--- config.mk ---
export PLATFORM = asap7
export DESIGN_NAME = ps2_key_queue
export DESIGN_NICKNAME = d
export VERILOG_FILES = /design/src/rtl/ps2_pkg.sv /design/src/rtl/ps2_scan_to_ascii.sv /design/src/rtl/ps2_key_queue.sv
export SDC_FILE = /design/constraint.sdc
export NUM_CORES = 1
export LEC_CHECK = 0
export ABC_AREA = 1
export BUFFER_PORTS_ARGS = -buffer_cell BUFx2_ASAP7_75t_R
export CORE_ASPECT_RATIO = 2
export CORE_UTILIZATION = 45
export CORNER = BC
export CTS_CLUSTER_SIZE = 16
export DETAILED_ROUTE_END_ITERATION = 12
export PLACE_DENSITY = 0.74
export SLEW_MARGIN = 20
export SYNTH_ARGS = -nofsm -noshare
export SYNTH_HDL_FRONTEND = slang
export SYNTH_SLANG_ARGS = --single-unit
export TNS_END_PERCENT = 20
--- constraint.sdc ---
# times in ps, capacitances in fF
create_clock -name clk -period 730 [get_ports clk]
set_clock_uncertainty 10 [all_clocks]
set_input_delay 146 -clock clk [delete_from_list [all_inputs] [get_ports clk]]
set_output_delay 146 -clock clk [all_outputs]
set_load 2 [all_outputs]
--- src/rtl/ps2_pkg.sv ---
// Shared scan-code and ASCII constants for the PS/2 key queue.
package ps2_pkg;

  typedef struct packed {
    logic       ext;
    logic       brk;
    logic [7:0] scan;
  } ps2_code_t;

  localparam logic [7:0] SC_LSHIFT = 8'h12;
  localparam logic [7:0] SC_RSHIFT = 8'h59;
  localparam logic [7:0] SC_CAPS   = 8'h58;
  localparam logic [7:0] SC_ENTER  = 8'h5A;
  localparam logic [7:0] SC_SPACE  = 8'h29;
  localparam logic [7:0] SC_BKSP   = 8'h66;
  localparam logic [7:0] SC_ESC    = 8'h76;

  localparam logic [7:0] ASCII_CR  = 8'h0D;
  localparam logic [7:0] ASCII_BS  = 8'h08;
  localparam logic [7:0] ASCII_ESC = 8'h1B;
  localparam logic [7:0] ASCII_SP  = 8'h20;

endpackage

--- src/rtl/ps2_scan_to_ascii.sv ---
// Combinational set-2 scan code to ASCII lookup; hit=0 for untranslated codes.
module ps2_scan_to_ascii
  import ps2_pkg::*;
(
  input  logic [7:0] scan_i,
  input  logic       ext_i,
  input  logic       upper_i,
  output logic       hit_o,
  output logic [7:0] ascii_o
);

  logic       letter;
  logic [7:0] base;

  always_comb begin
    letter = 1'b1;
    base   = 8'h00;
    case (scan_i)
      8'h1C: base = 8'h61;
      8'h32: base = 8'h62;
      8'h21: base = 8'h63;
      8'h23: base = 8'h64;
      8'h24: base = 8'h65;
      8'h2B: base = 8'h66;
      8'h34: base = 8'h67;
      8'h33: base = 8'h68;
      8'h43: base = 8'h69;
      8'h3B: base = 8'h6A;
      8'h42: base = 8'h6B;
      8'h4B: base = 8'h6C;
      8'h3A: base = 8'h6D;
      8'h31: base = 8'h6E;
      8'h44: base = 8'h6F;
      8'h4D: base = 8'h70;
      8'h15: base = 8'h71;
      8'h2D: base = 8'h72;
      8'h1B: base = 8'h73;
      8'h2C: base = 8'h74;
      8'h3C: base = 8'h75;
      8'h2A: base = 8'h76;
      8'h1D: base = 8'h77;
      8'h22: base = 8'h78;
      8'h35: base = 8'h79;
      8'h1A: base = 8'h7A;
      default: letter = 1'b0;
    endcase
  end

  always_comb begin
    hit_o   = 1'b1;
    ascii_o = 8'h00;
    if (ext_i) begin
      // Only keypad Enter is translated from the extended set.
      hit_o   = (scan_i == SC_ENTER);
      ascii_o = hit_o ? ASCII_CR : 8'h00;
    end else if (letter) begin
      ascii_o = upper_i ? (base - 8'h20) : base;
    end else begin
      case (scan_i)
        8'h45:    ascii_o = 8'h30;
        8'h16:    ascii_o = 8'h31;
        8'h1E:    ascii_o = 8'h32;
        8'h26:    ascii_o = 8'h33;
        8'h25:    ascii_o = 8'h34;
        8'h2E:    ascii_o = 8'h35;
        8'h36:    ascii_o = 8'h36;
        8'h3D:    ascii_o = 8'h37;
        8'h3E:    ascii_o = 8'h38;
        8'h46:    ascii_o = 8'h39;
        SC_SPACE: ascii_o = ASCII_SP;
        SC_ENTER: ascii_o = ASCII_CR;
        SC_BKSP:  ascii_o = ASCII_BS;
        SC_ESC:   ascii_o = ASCII_ESC;
        default:  hit_o   = 1'b0;
      endcase
    end
  end

endmodule

--- src/rtl/ps2_key_queue.sv ---
// Tracks Shift/Caps Lock, translates PS/2 make codes to ASCII and queues them
// in a first-word fall-through FIFO with a sticky overflow flag.
module ps2_key_queue
  import ps2_pkg::*;
#(
  parameter int DEPTH = 16,
  parameter int AW    = 4
) (
  input  logic          clk,
  input  logic          rst,
  input  logic          code_valid,
  input  logic [9:0]    code,
  input  logic          rd_en,
  output logic [7:0]    rd_data,
  output logic          rd_valid,
  output logic [AW:0]   count,
  output logic          shift_held,
  output logic          caps_lock,
  output logic          overflow,
  input  logic          clr_ovf
);

  localparam logic [AW:0] FULL_CNT = DEPTH[AW:0];

  ps2_code_t c;
  assign c = code;

  logic lshift_q, lshift_d, rshift_q, rshift_d;
  logic caps_q, caps_d, caps_down_q, caps_down_d;
  logic push_q, push_d;
  logic [7:0] ascii_q, ascii_d;
  logic [AW:0] wr_ptr_q, wr_ptr_d, rd_ptr_q, rd_ptr_d;
  logic ovf_q, ovf_d;
  logic [7:0] mem [DEPTH];

  logic       tr_hit;
  logic [7:0] tr_ascii;
  logic       full, pop, wr;

  // Case is decided from the modifier state held before this code arrives.
  ps2_scan_to_ascii u_xlat (
    .scan_i  (c.scan),
    .ext_i   (c.ext),
    .upper_i ((lshift_q | rshift_q) ^ caps_q),
    .hit_o   (tr_hit),
    .ascii_o (tr_ascii)
  );

  always_comb begin
    lshift_d    = lshift_q;
    rshift_d    = rshift_q;
    caps_d      = caps_q;
    caps_down_d = caps_down_q;
    push_d      = code_valid & ~c.brk & tr_hit;
    ascii_d     = tr_ascii;
    if (code_valid && !c.ext) begin
      case (c.scan)
        SC_LSHIFT: lshift_d = ~c.brk;
        SC_RSHIFT: rshift_d = ~c.brk;
        SC_CAPS: begin
          // Typematic repeats of Caps Lock arrive as makes with the key still down.
          if (c.brk) begin
            caps_down_d = 1'b0;
          end else if (!caps_down_q) begin
            caps_d      = ~caps_q;
            caps_down_d = 1'b1;
          end
        end
        default: ;
      endcase
    end
  end

  assign count    = wr_ptr_q - rd_ptr_q;
  assign full     = (count == FULL_CNT);
  assign rd_valid = (count != '0);
  assign pop      = rd_en & rd_valid;
  assign wr       = push_q & (~full | pop);

  always_comb begin
    wr_ptr_d = wr_ptr_q;
    rd_ptr_d = rd_ptr_q;
    ovf_d    = ovf_q;
    if (wr)  wr_ptr_d = wr_ptr_q + 1'b1;
    if (pop) rd_ptr_d = rd_ptr_q + 1'b1;
    if (clr_ovf) ovf_d = 1'b0;
    if (push_q && full && !pop) ovf_d = 1'b1;
  end

  always_ff @(posedge clk or posedge rst) begin
    if (rst) begin
      lshift_q    <= 1'b0;
      rshift_q    <= 1'b0;
      caps_q      <= 1'b0;
      caps_down_q <= 1'b0;
      push_q      <= 1'b0;
      ascii_q     <= 8'h00;
      wr_ptr_q    <= '0;
      rd_ptr_q    <= '0;
      ovf_q       <= 1'b0;
    end else begin
      lshift_q    <= lshift_d;
      rshift_q    <= rshift_d;
      caps_q      <= caps_d;
      caps_down_q <= caps_down_d;
      push_q      <= push_d;
      ascii_q     <= ascii_d;
      wr_ptr_q    <= wr_ptr_d;
      rd_ptr_q    <= rd_ptr_d;
      ovf_q       <= ovf_d;
    end
  end

  always_ff @(posedge clk) begin
    if (wr) mem[wr_ptr_q[AW-1:0]] <= ascii_q;
  end

  assign rd_data    = rd_valid ? mem[rd_ptr_q[AW-1:0]] : 8'h00;
  assign shift_held = lshift_q | rshift_q;
  assign caps_lock  = caps_q;
  assign overflow   = ovf_q;

endmodule

==> results.ini, run 1 <==
[sta]
setup-violations-final=0
period_minus_slack_ps=573
rsz0062_at_grt=false
setup_tns_ps=0
clock.fmax_ghz=1.74
relSlewSlack_pct=28.9
fin_crit_sh_pct=78.5
worst_pin_slew_ps=227
drv_slew=0
hold_violations=0

[drt]
first_pass_iters=4
vias=8803
drt_iter0_drc=166
vias_per_cell=6.86
wl_m4_um=207
drc=0
post_drt_wl_per_cell_um=1.98
final_antenna_net_count=0
top_layer=M5
wl_m2_um=931
drt-total-wl_mm=2.54
wl_m3_mm=1.37

[synth]
avgSynthCellArea_um2=0.124
synth_cell_type_count=41
async_flop_share_pct=17.0
ys_seq_elements=135
synth_top_flop_cell=DFFHQNx1
syn_inst=1085
netlist_area_um2=134
ys_seq_area_share_pct=30.8
ys_warn_count=1

[setup_path]
r2r_start=rd_ptr_q[1]
cp_slowest_cell=DFFASRHQNx1
rr_endpoint=mem[8][3]
ff2ff_setup_slack_ps=196
cp_max_fo=34
cp_top_family=flip-flops
crit_chain=INVx1 -> BUFx3 -> NOR2x1 -> NOR2x1 -> AOI21x1 -> NAND2x1 -> AOI21x1 -> NAND2x1 -> OA21x2 -> BUFx2
critPathCaptureType=primary output
worstPathRequired_ps=574
worstSetupPathType=reg2out
path_buf_inv=3
cp_data_arrival_time_ps=417
slowest_delay_ps=113
startpoint_type=flop
reg2reg_depth=13

[clock_network]
ctsHoldBuffers=0
ctsResizeCount=0
clockRootBuffer=BUFx8
cts_max_level=4
cts.sinks=135
cts_setup_buffers=0
cts_tree=built
numCtsBuffers=17
clock_path_buffers=2
path_clk_slew_ps=10
insertion_delay_ps=59

[cells_and_area]
fin_util_pct=48.3
fin_nets=1107
areaGrowthSynthToFinish_pct=6.34
drive_gt1_share_pct=14.7
stdcell_count=1283
antenna_cells=0

[hold_path]
hp-class=reg2reg
hold_start=push_q
whs_path_depth=1
holdPathEnd=overflow

[place]
place_hpwl_mm=1.69
port_buffers=30
place_inst=1252
place.gp.congestion=0.555

[global_routing]
grt_pass1_vias=8471
grt_start_max_net_pins=73
globalRouteOverflowTotal=0
grt_use_total_pct=8.55
grt_pass1_wl_mm=4.16

[floorplanning]
die_y_um=26.4
num_io_pins=32
die_area_um2=376
die_x_um=14.2
rows=90
initial_core_util_pct=45.5
coreArea_um2=295

[pwr]
vdd_drop_max_mv=3.46
power_density_mw_per_mm2=9290
p_leak_nw=86.8

[outcome]
status=complete, no violations

[job]
max_cap_violations=0

final cells by class:
type,instances,area [µm²]
Clock buffer,23,6.04
Clock inverter,8,0.787
Fill cell,1465,153
Inverter,169,7.54
Multi-Input combinational cell,704,77.6
Sequential cell,135,41.4
Tap cell,180,5.25
Tie cell,24,1.05
Timing Repair Buffer,40,3.06
per-stage QoR:
step	setup WS [ps]	hold slack (ps)	instance area, µm²	total power, mW
2_1_floorplan	324	26.0	135	0.866
3_3_place_gp	206	29.4	136	0.948
3_5_place_dp	197	29.1	136	0.950
4_1_cts	162	26.5	143	1.32
5_1_grt	145	28.1	143	1.36
6_report	157	26.8	143	1.33
sequential cells by signal (all words and copies together) (netlist names):
register / cells
rd_ptr_q: 5
ascii_q: 7
push_q: 1
rshift_q: 1
caps_lock: 1
mem: 112
caps_down_q: 1
wr_ptr_q: 5
overflow: 1
lshift_q: 1
Yosys cell counts (11+ instances only):
master       count  share of area [%]
NAND2x1        183                 12
AND3x1          22                1.4
INVx1          164                5.3
AO32x1          14                1.2
AOI21x1         19                1.7
AND2x2          19                1.2
OA21x2          25                1.9
XOR2x2          11                1.3
NAND3x2         12                2.6
NAND3x1         77                9.2
OAI21x1        125                 11
BUFx2           56                3.0
DFFASRHQNx1     23                6.5
DFFHQNx1       112                 24
AO21x1          84                5.5
OR3x1           29                1.9
NOR2x1          40                2.6
metal layers:
layer,vias to the layer above,track usage (%)
M5,0,1.57
M2,4882,19.4
M1,3471,-
M3,414,18.5
M6,0,0
M7,-,0
M4,36,1.73
cells in the final DEF, fill, tap and decap left out, types with 4 or more instances in the layout:
master and count:
XOR2x2 11, BUFx16f 16, TIEHIx1 23, AO32x1 14
NAND3x1 77, INVx3 5, AND2x2 19, AOI21x1 19
NOR2x2 4, OR3x1 29, BUFx3 10, NAND3x2 12
NAND2x1 183, NOR2x1 40, INVx6 4, BUFx2 32
OA21x2 25, NAND2x2 10, DFFHQNx1 112, AO22x1 7
AND3x1 22, AND4x1 6, INVx1 164, AO21x1 84
DFFASRHQNx1 23, OAI21x1 125
kinds of logic (layout without fill, tap and decap cells):
kind of cell / count (synthesis) / after routing / synth area share, %
compound gates: 279 / 279 / 22.3
flops: 135 / 135 / 30.8
other cells: 2 / 24 / 0.0652
buf+inv: 244 / 240 / 11.3
simple gates: 408 / 408 / 33.4
xor+xnor: 16 / 16 / 1.93
fa+ha+maj: 1 / 1 / 0.152
report_power, final:
| part | total [mW] | internal [mW] | switching [mW] | leakage [nW] |
|---|---|---|---|---|
| clock network | 0.378 | 0.239 | 0.139 | 6.57 |
| registers | 0.334 | 0.292 | 0.0416 | 21.1 |
| logic | 0.614 | 0.241 | 0.373 | 59.2 |
| total | 1.33 | 0.772 | 0.554 | 86.8 |
how the worst max path moves through the flow:
stage | slack, ps | from | cells after the start | to
final | 157 | rd_ptr_q[1] | 10 | rd_data[3]
after detailed placement | 197 | rd_ptr_q[1] | 13 | mem[11][2]
after floorplan | 324 | rd_ptr_q[1] | 10 | rd_data[0]
after CTS | 162 | rd_ptr_q[1] | 10 | rd_data[1]
after global placement | 206 | rd_ptr_q[1] | 13 | mem[11][3]
after global routing | 145 | rd_ptr_q[1] | 10 | rd_data[1]
No activity file was read; power rests on OpenSTA's default activity.
==> run 2: changes to the inputs <==
==> constraint.sdc (replaced) <==
# times in ps, capacitances in fF
create_clock -name clk -period 540 [get_ports clk]
set_clock_uncertainty 10 [all_clocks]
set_input_delay 108 -clock clk [delete_from_list [all_inputs] [get_ports clk]]
set_output_delay 108 -clock clk [all_outputs]
set_load 2 [all_outputs]
==> results.ini, run 2 (same netlist as run 1, synthesis figures left out) <==
[hold_path]
whs_path_depth=1  ; unchanged
hold_start=push_q
hp-class=reg2reg
holdPathEnd=overflow

[setup_path]
startpoint_type=flop
ff2ff_setup_slack_ps=124  ; -72 ps
cp-startpoint=rd_ptr_q[0]
cp_max_fo=46  ; +35%
reg2reg_depth=11  ; -2
worstSetupPathType=reg2out
rr_endpoint=mem[14][2]
worstPathRequired_ps=422  ; -152 ps
critPathCaptureType=primary output
cp_data_arrival_time_ps=348  ; -69 ps
r2r_start=rd_ptr_q[0]

[cells_and_area]
fin_util_pct=49.1  ; +0.79 points
largest_reg_flops=112  ; unchanged
mostFrequentLayoutCells=NAND2x1, INVx1, OAI21x1
multiInputGateArea_um2=77.6  ; unchanged
seq_area_um2=41.4  ; unchanged
antenna_cells=0  ; unchanged
fillers=1438  ; -1.8%
areaGrowthSynthToFinish_pct=8.09
final_common_cell=NAND2x1
stdcell_count=1285  ; +0.16%
drive_gt1_share_pct=14.8  ; +0.15 points
design_area_um2=145  ; +1.6%
fin_nets=1108  ; +0.090%

[global_routing]
grt_start_max_net_pins=60  ; -18%
busiest_layer=M2
grt_use_m2_pct=20.2  ; +0.75 points
grtUsagem4_pct=1.70  ; -0.032 points
grt_pass1_wl_mm=4.24  ; +1.9%
grt_use_total_pct=8.84  ; +0.28 points
grtUsagem3_pct=19.1  ; +0.60 points
grt_pass1_vias=8471  ; unchanged
globalRouteOverflowTotal=0  ; unchanged

[sta]
worst_pin_slew_ps=220  ; -7.91 ps
drv_slew=0  ; unchanged
setup-violations-final=0  ; unchanged
clock.fmax_ghz=2.15
fin_crit_sh_pct=86.3
relSlewSlack_pct=31.4  ; +2.5 points
period_minus_slack_ps=466
rsz0062_at_grt=false
setup_tns_ps=0  ; unchanged
hold_violations=0  ; unchanged

[clock_network]
clockRootBuffer=BUFx8
cts_max_level=4  ; unchanged
ctsResizeCount=0  ; unchanged
insertion_delay_ps=60  ; about the same
cts_tree=built
cts.sinks=135  ; unchanged
cts_setup_buffers=0  ; unchanged
path_clk_slew_ps=10  ; about the same
clock_path_buffers=2  ; unchanged
ctsHoldBuffers=0  ; unchanged
numCtsBuffers=17  ; unchanged

[floorplanning]
die_y_um=26.4  ; unchanged
rows=90  ; unchanged
die_x_um=14.2  ; unchanged
num_io_pins=32  ; unchanged
initial_core_util_pct=45.5  ; unchanged
die_area_um2=376  ; unchanged
coreArea_um2=295  ; unchanged

[drt]
first_pass_iters=4  ; unchanged
post_drt_wl_per_cell_um=2.06  ; +4.0%
drt-total-wl_mm=2.65  ; +4.1%
wl_m3_mm=1.44  ; +4.9%
drc=0  ; unchanged
drt_iter0_drc=154  ; -7.2%
vias=8931  ; +1.5%
wl_m4_um=229  ; +11%
wl_m2_um=945  ; +1.5%
final_antenna_net_count=0  ; unchanged
vias_per_cell=6.95  ; +1.3%

[outcome]
status=complete, no violations

[place]
place_inst=1253  ; +0.080%
placed_cell_area_um2=136  ; +0.11%
place.gp.congestion=0.549  ; -0.94%
place_hpwl_mm=1.76  ; +3.7%
port_buffers=30  ; unchanged

[pwr]
vdd_drop_max_mv=5.14  ; +48%
power_density_mw_per_mm2=13000  ; +40%
p_leak_nw=88.7  ; +2.2%
total_power_mw=1.88  ; +42%

[job]
max_cap_violations=0  ; unchanged

[run 2: cell count changes in the layout (fill, tap and decap cells not counted)]
cell / previous run / this run
CKINVDCx5p33: 0 / 3
BUFx12: 1 / 2
INVx6: 4 / 0
INVx5: 2 / 3
BUFx2: 32 / 31
BUFx4f: 3 / 1
BUFx6f: 0 / 1
BUFx24: 0 / 4
INVx3: 5 / 4
[run 2: layout make-up]
cell class              instances  share of cell area (%)
flip-flops and latches        135                    28.5
clock inverters                 7                   0.904
inverters                     169                    5.20
well taps                     180                    3.62
repair buffers                 41                    2.21
tie cells                      24                   0.724
clock buffers                  25                    5.32
multi-input cells             704                    53.5
[run 2: worst max path at each step]
stage               cells past startpoint    endpoint
CTS                                     9  rd_data[1]
global placement                       11  mem[13][2]
floorplan                              10  rd_data[0]
global route                            9  rd_data[1]
detailed placement                     11  mem[14][2]
finish                                  9  rd_data[1]
[run 2: through the flow]
stage / hold slack (ps) / setup slack [ps]
2_1_floorplan: 26.0 / 172
3_3_place_gp: 30.1 / 141
3_5_place_dp: 29.3 / 137
4_1_cts: 29.8 / 83.3
5_1_grt: 30.7 / 62.2
6_report: 28.2 / 73.8
[run 2: power by group]
part | switching, mW | internal, mW
clock network | 0.194 | 0.422
registers | 0.0404 | 0.395
logic | 0.522 | 0.310
[run 2: worst max-delay path: stages (launching register included)]
cell	delay, ps
DFFASRHQNx1	47
INVx3	23
BUFx3	55
AOI22x1	28
OAI21x1	11
NAND2x1	12
AOI21x1	14
NAND2x1	35
OA21x2	23
BUFx2	15
[run 2: metal layers]
metal,vias to the layer above,part of all wire (%)
M1,3476,-
M7,-,0
M2,4981,36
M3,433,54
M5,0,1.4
M6,0,0
M4,41,8.7
==> run 3: changes to the inputs <==
--- a/config.mk
+++ b/config.mk
@@ -10,6 +10,7 @@
 export CORE_ASPECT_RATIO = 2
 export CORE_UTILIZATION = 45
 export CORNER = BC
+export CTS_BUF_LIST = BUFx8_ASAP7_75t_R
 export CTS_CLUSTER_SIZE = 16
 export DETAILED_ROUTE_END_ITERATION = 12
 export PLACE_DENSITY = 0.74
==> results.ini, run 3 (same netlist as run 1, synthesis figures left out) <==
[outcome]
status=complete, no violations

[global_routing]
grt_start_max_net_pins=60  ; unchanged
grt_pass1_vias=8413  ; -0.68%
grt_use_total_pct=8.75  ; -0.082 points
grt_pass1_wl_mm=4.20  ; -0.90%
globalRouteOverflowTotal=0  ; unchanged

[sta]
setup-violations-final=0  ; unchanged
relSlewSlack_pct=31.3  ; -0.072 points
fin_crit_sh_pct=85.1  ; -1.2 points
hold_violations=0  ; unchanged
clock.fmax_ghz=2.18  ; +1.5%
period_minus_slack_ps=460  ; -6.67 ps
setup_tns_ps=0  ; unchanged
rsz0062_at_grt=false
drv_slew=0  ; unchanged
fin_ws_ps=80.5  ; +6.67 ps
worst_pin_slew_ps=220  ; +0.229 ps

[drt]
first_pass_iters=4  ; unchanged
vias_per_cell=6.94  ; -0.12%
drt_iter0_drc=159  ; +3.2%
wl_m3_mm=1.41  ; -1.6%
wl_m2_um=948  ; +0.32%
final_antenna_net_count=0  ; unchanged
drt-total-wl_mm=2.61  ; -1.3%
post_drt_wl_per_cell_um=2.03  ; -1.3%
wl_m4_um=217  ; -5.2%
vias=8920  ; -0.12%
drc=0  ; unchanged

[floorplanning]
coreArea_um2=295  ; unchanged
num_io_pins=32  ; unchanged
die_y_um=26.4  ; unchanged
die_x_um=14.2  ; unchanged
initial_core_util_pct=45.5  ; unchanged
die_area_um2=376  ; unchanged
rows=90  ; unchanged

[hold_path]
whs_path_depth=1  ; unchanged
hp-class=reg2reg

[clock_network]
clockRootBuffer=BUFx8
ctsHoldBuffers=0  ; unchanged
ctsResizeCount=0  ; unchanged
path_clk_slew_ps=13  ; +3 ps
clock_path_buffers=2  ; unchanged
cts_tree=built
numCtsBuffers=17  ; unchanged
cts_max_level=4  ; unchanged
insertion_delay_ps=48  ; -11 ps
cts_setup_buffers=0  ; unchanged
cts.sinks=135  ; unchanged

[place]
port_buffers=30  ; unchanged
place_inst=1253  ; unchanged
place.gp.congestion=0.549  ; unchanged
pre_cts_ws_ps=137  ; unchanged
place_hpwl_mm=1.76  ; unchanged

[pwr]
p_leak_nw=84.0  ; -5.3%
vdd_drop_max_mv=5.06  ; -1.5%
power_density_mw_per_mm2=11300  ; -13%

[setup_path]
worstSetupPathType=reg2out
critPathCaptureType=primary output
cp_max_fo=46  ; unchanged
reg2reg_depth=11  ; unchanged
worstPathRequired_ps=422  ; about the same
cp_data_arrival_time_ps=342  ; -7 ps
startpoint_type=flop

[cells_and_area]
stdcell_count=1285  ; unchanged
antenna_cells=0  ; unchanged
mostFrequentLayoutCells=NAND2x1, INVx1, OAI21x1
final_common_cell=NAND2x1
areaGrowthSynthToFinish_pct=5.07
drive_gt1_share_pct=14.8  ; -0.090 points
fin_nets=1108  ; unchanged
largest_reg_flops=112  ; unchanged

[job]
max_cap_violations=0  ; unchanged

## run 3: cell count changes in the layout (fill, tap and decap cells not counted), sizes merged
cell	before	now
INV	173	180
BUF	66	59
## run 3: path summary, 6_finish.rpt
kind	endpoint	slack (ps)	startpoint
max	rd_data[1]	80	rd_ptr_q[0]
min	overflow	29	push_q
max reg2reg	mem[0][1]	118	rd_ptr_q[0]
min reg2reg	overflow	29	push_q
max in group asynchronous	ascii_q[1]	408	rst
min in group asynchronous	ascii_q[5]	88	rst
## run 3: critical path: stages, from the launching register on
cell	delay [ps]
DFFASRHQNx1	48
INVx3	22
BUFx3	54
AOI22x1	28
OAI21x1	11
NAND2x1	12
AOI21x1	14
NAND2x1	35
OA21x2	23
BUFx2	15
## run 3: layout make-up
cell class,count,area (µm²)
Clock buffer,18,3.15
Clock inverter,14,1.82
Fill cell,1459,154
Inverter,169,7.54
Multi-Input combinational cell,704,77.6
Sequential cell,135,41.4
Tap cell,180,5.25
Tie cell,24,1.05
Timing Repair Buffer,41,3.21
## run 3: metal layers
layer / GRT usage [%] / share of wire, %
M4: 1.87 / 8.3
M6: 0 / 0
M3: 18.8 / 54
M5: 1.66 / 1.3
M7: 0 / 0
M2: 20.0 / 36
## run 3: where the power goes
group          switching (mW)  internal [mW]
Combinational           0.523          0.310
Clock                   0.164          0.166
Sequential             0.0403          0.394
## run 3: metrics by stage
stage	cell area (µm²)	hold slack [ps]	util (%)	power, mW
after floorplan	135	26.0	-	1.17
after global placement	136	30.1	46.1	1.27
after detailed placement	136	29.3	46.1	1.27
after CTS	141	29.8	47.8	1.60
after global routing	141	31.2	47.8	1.65
final	141	29.2	47.8	1.60
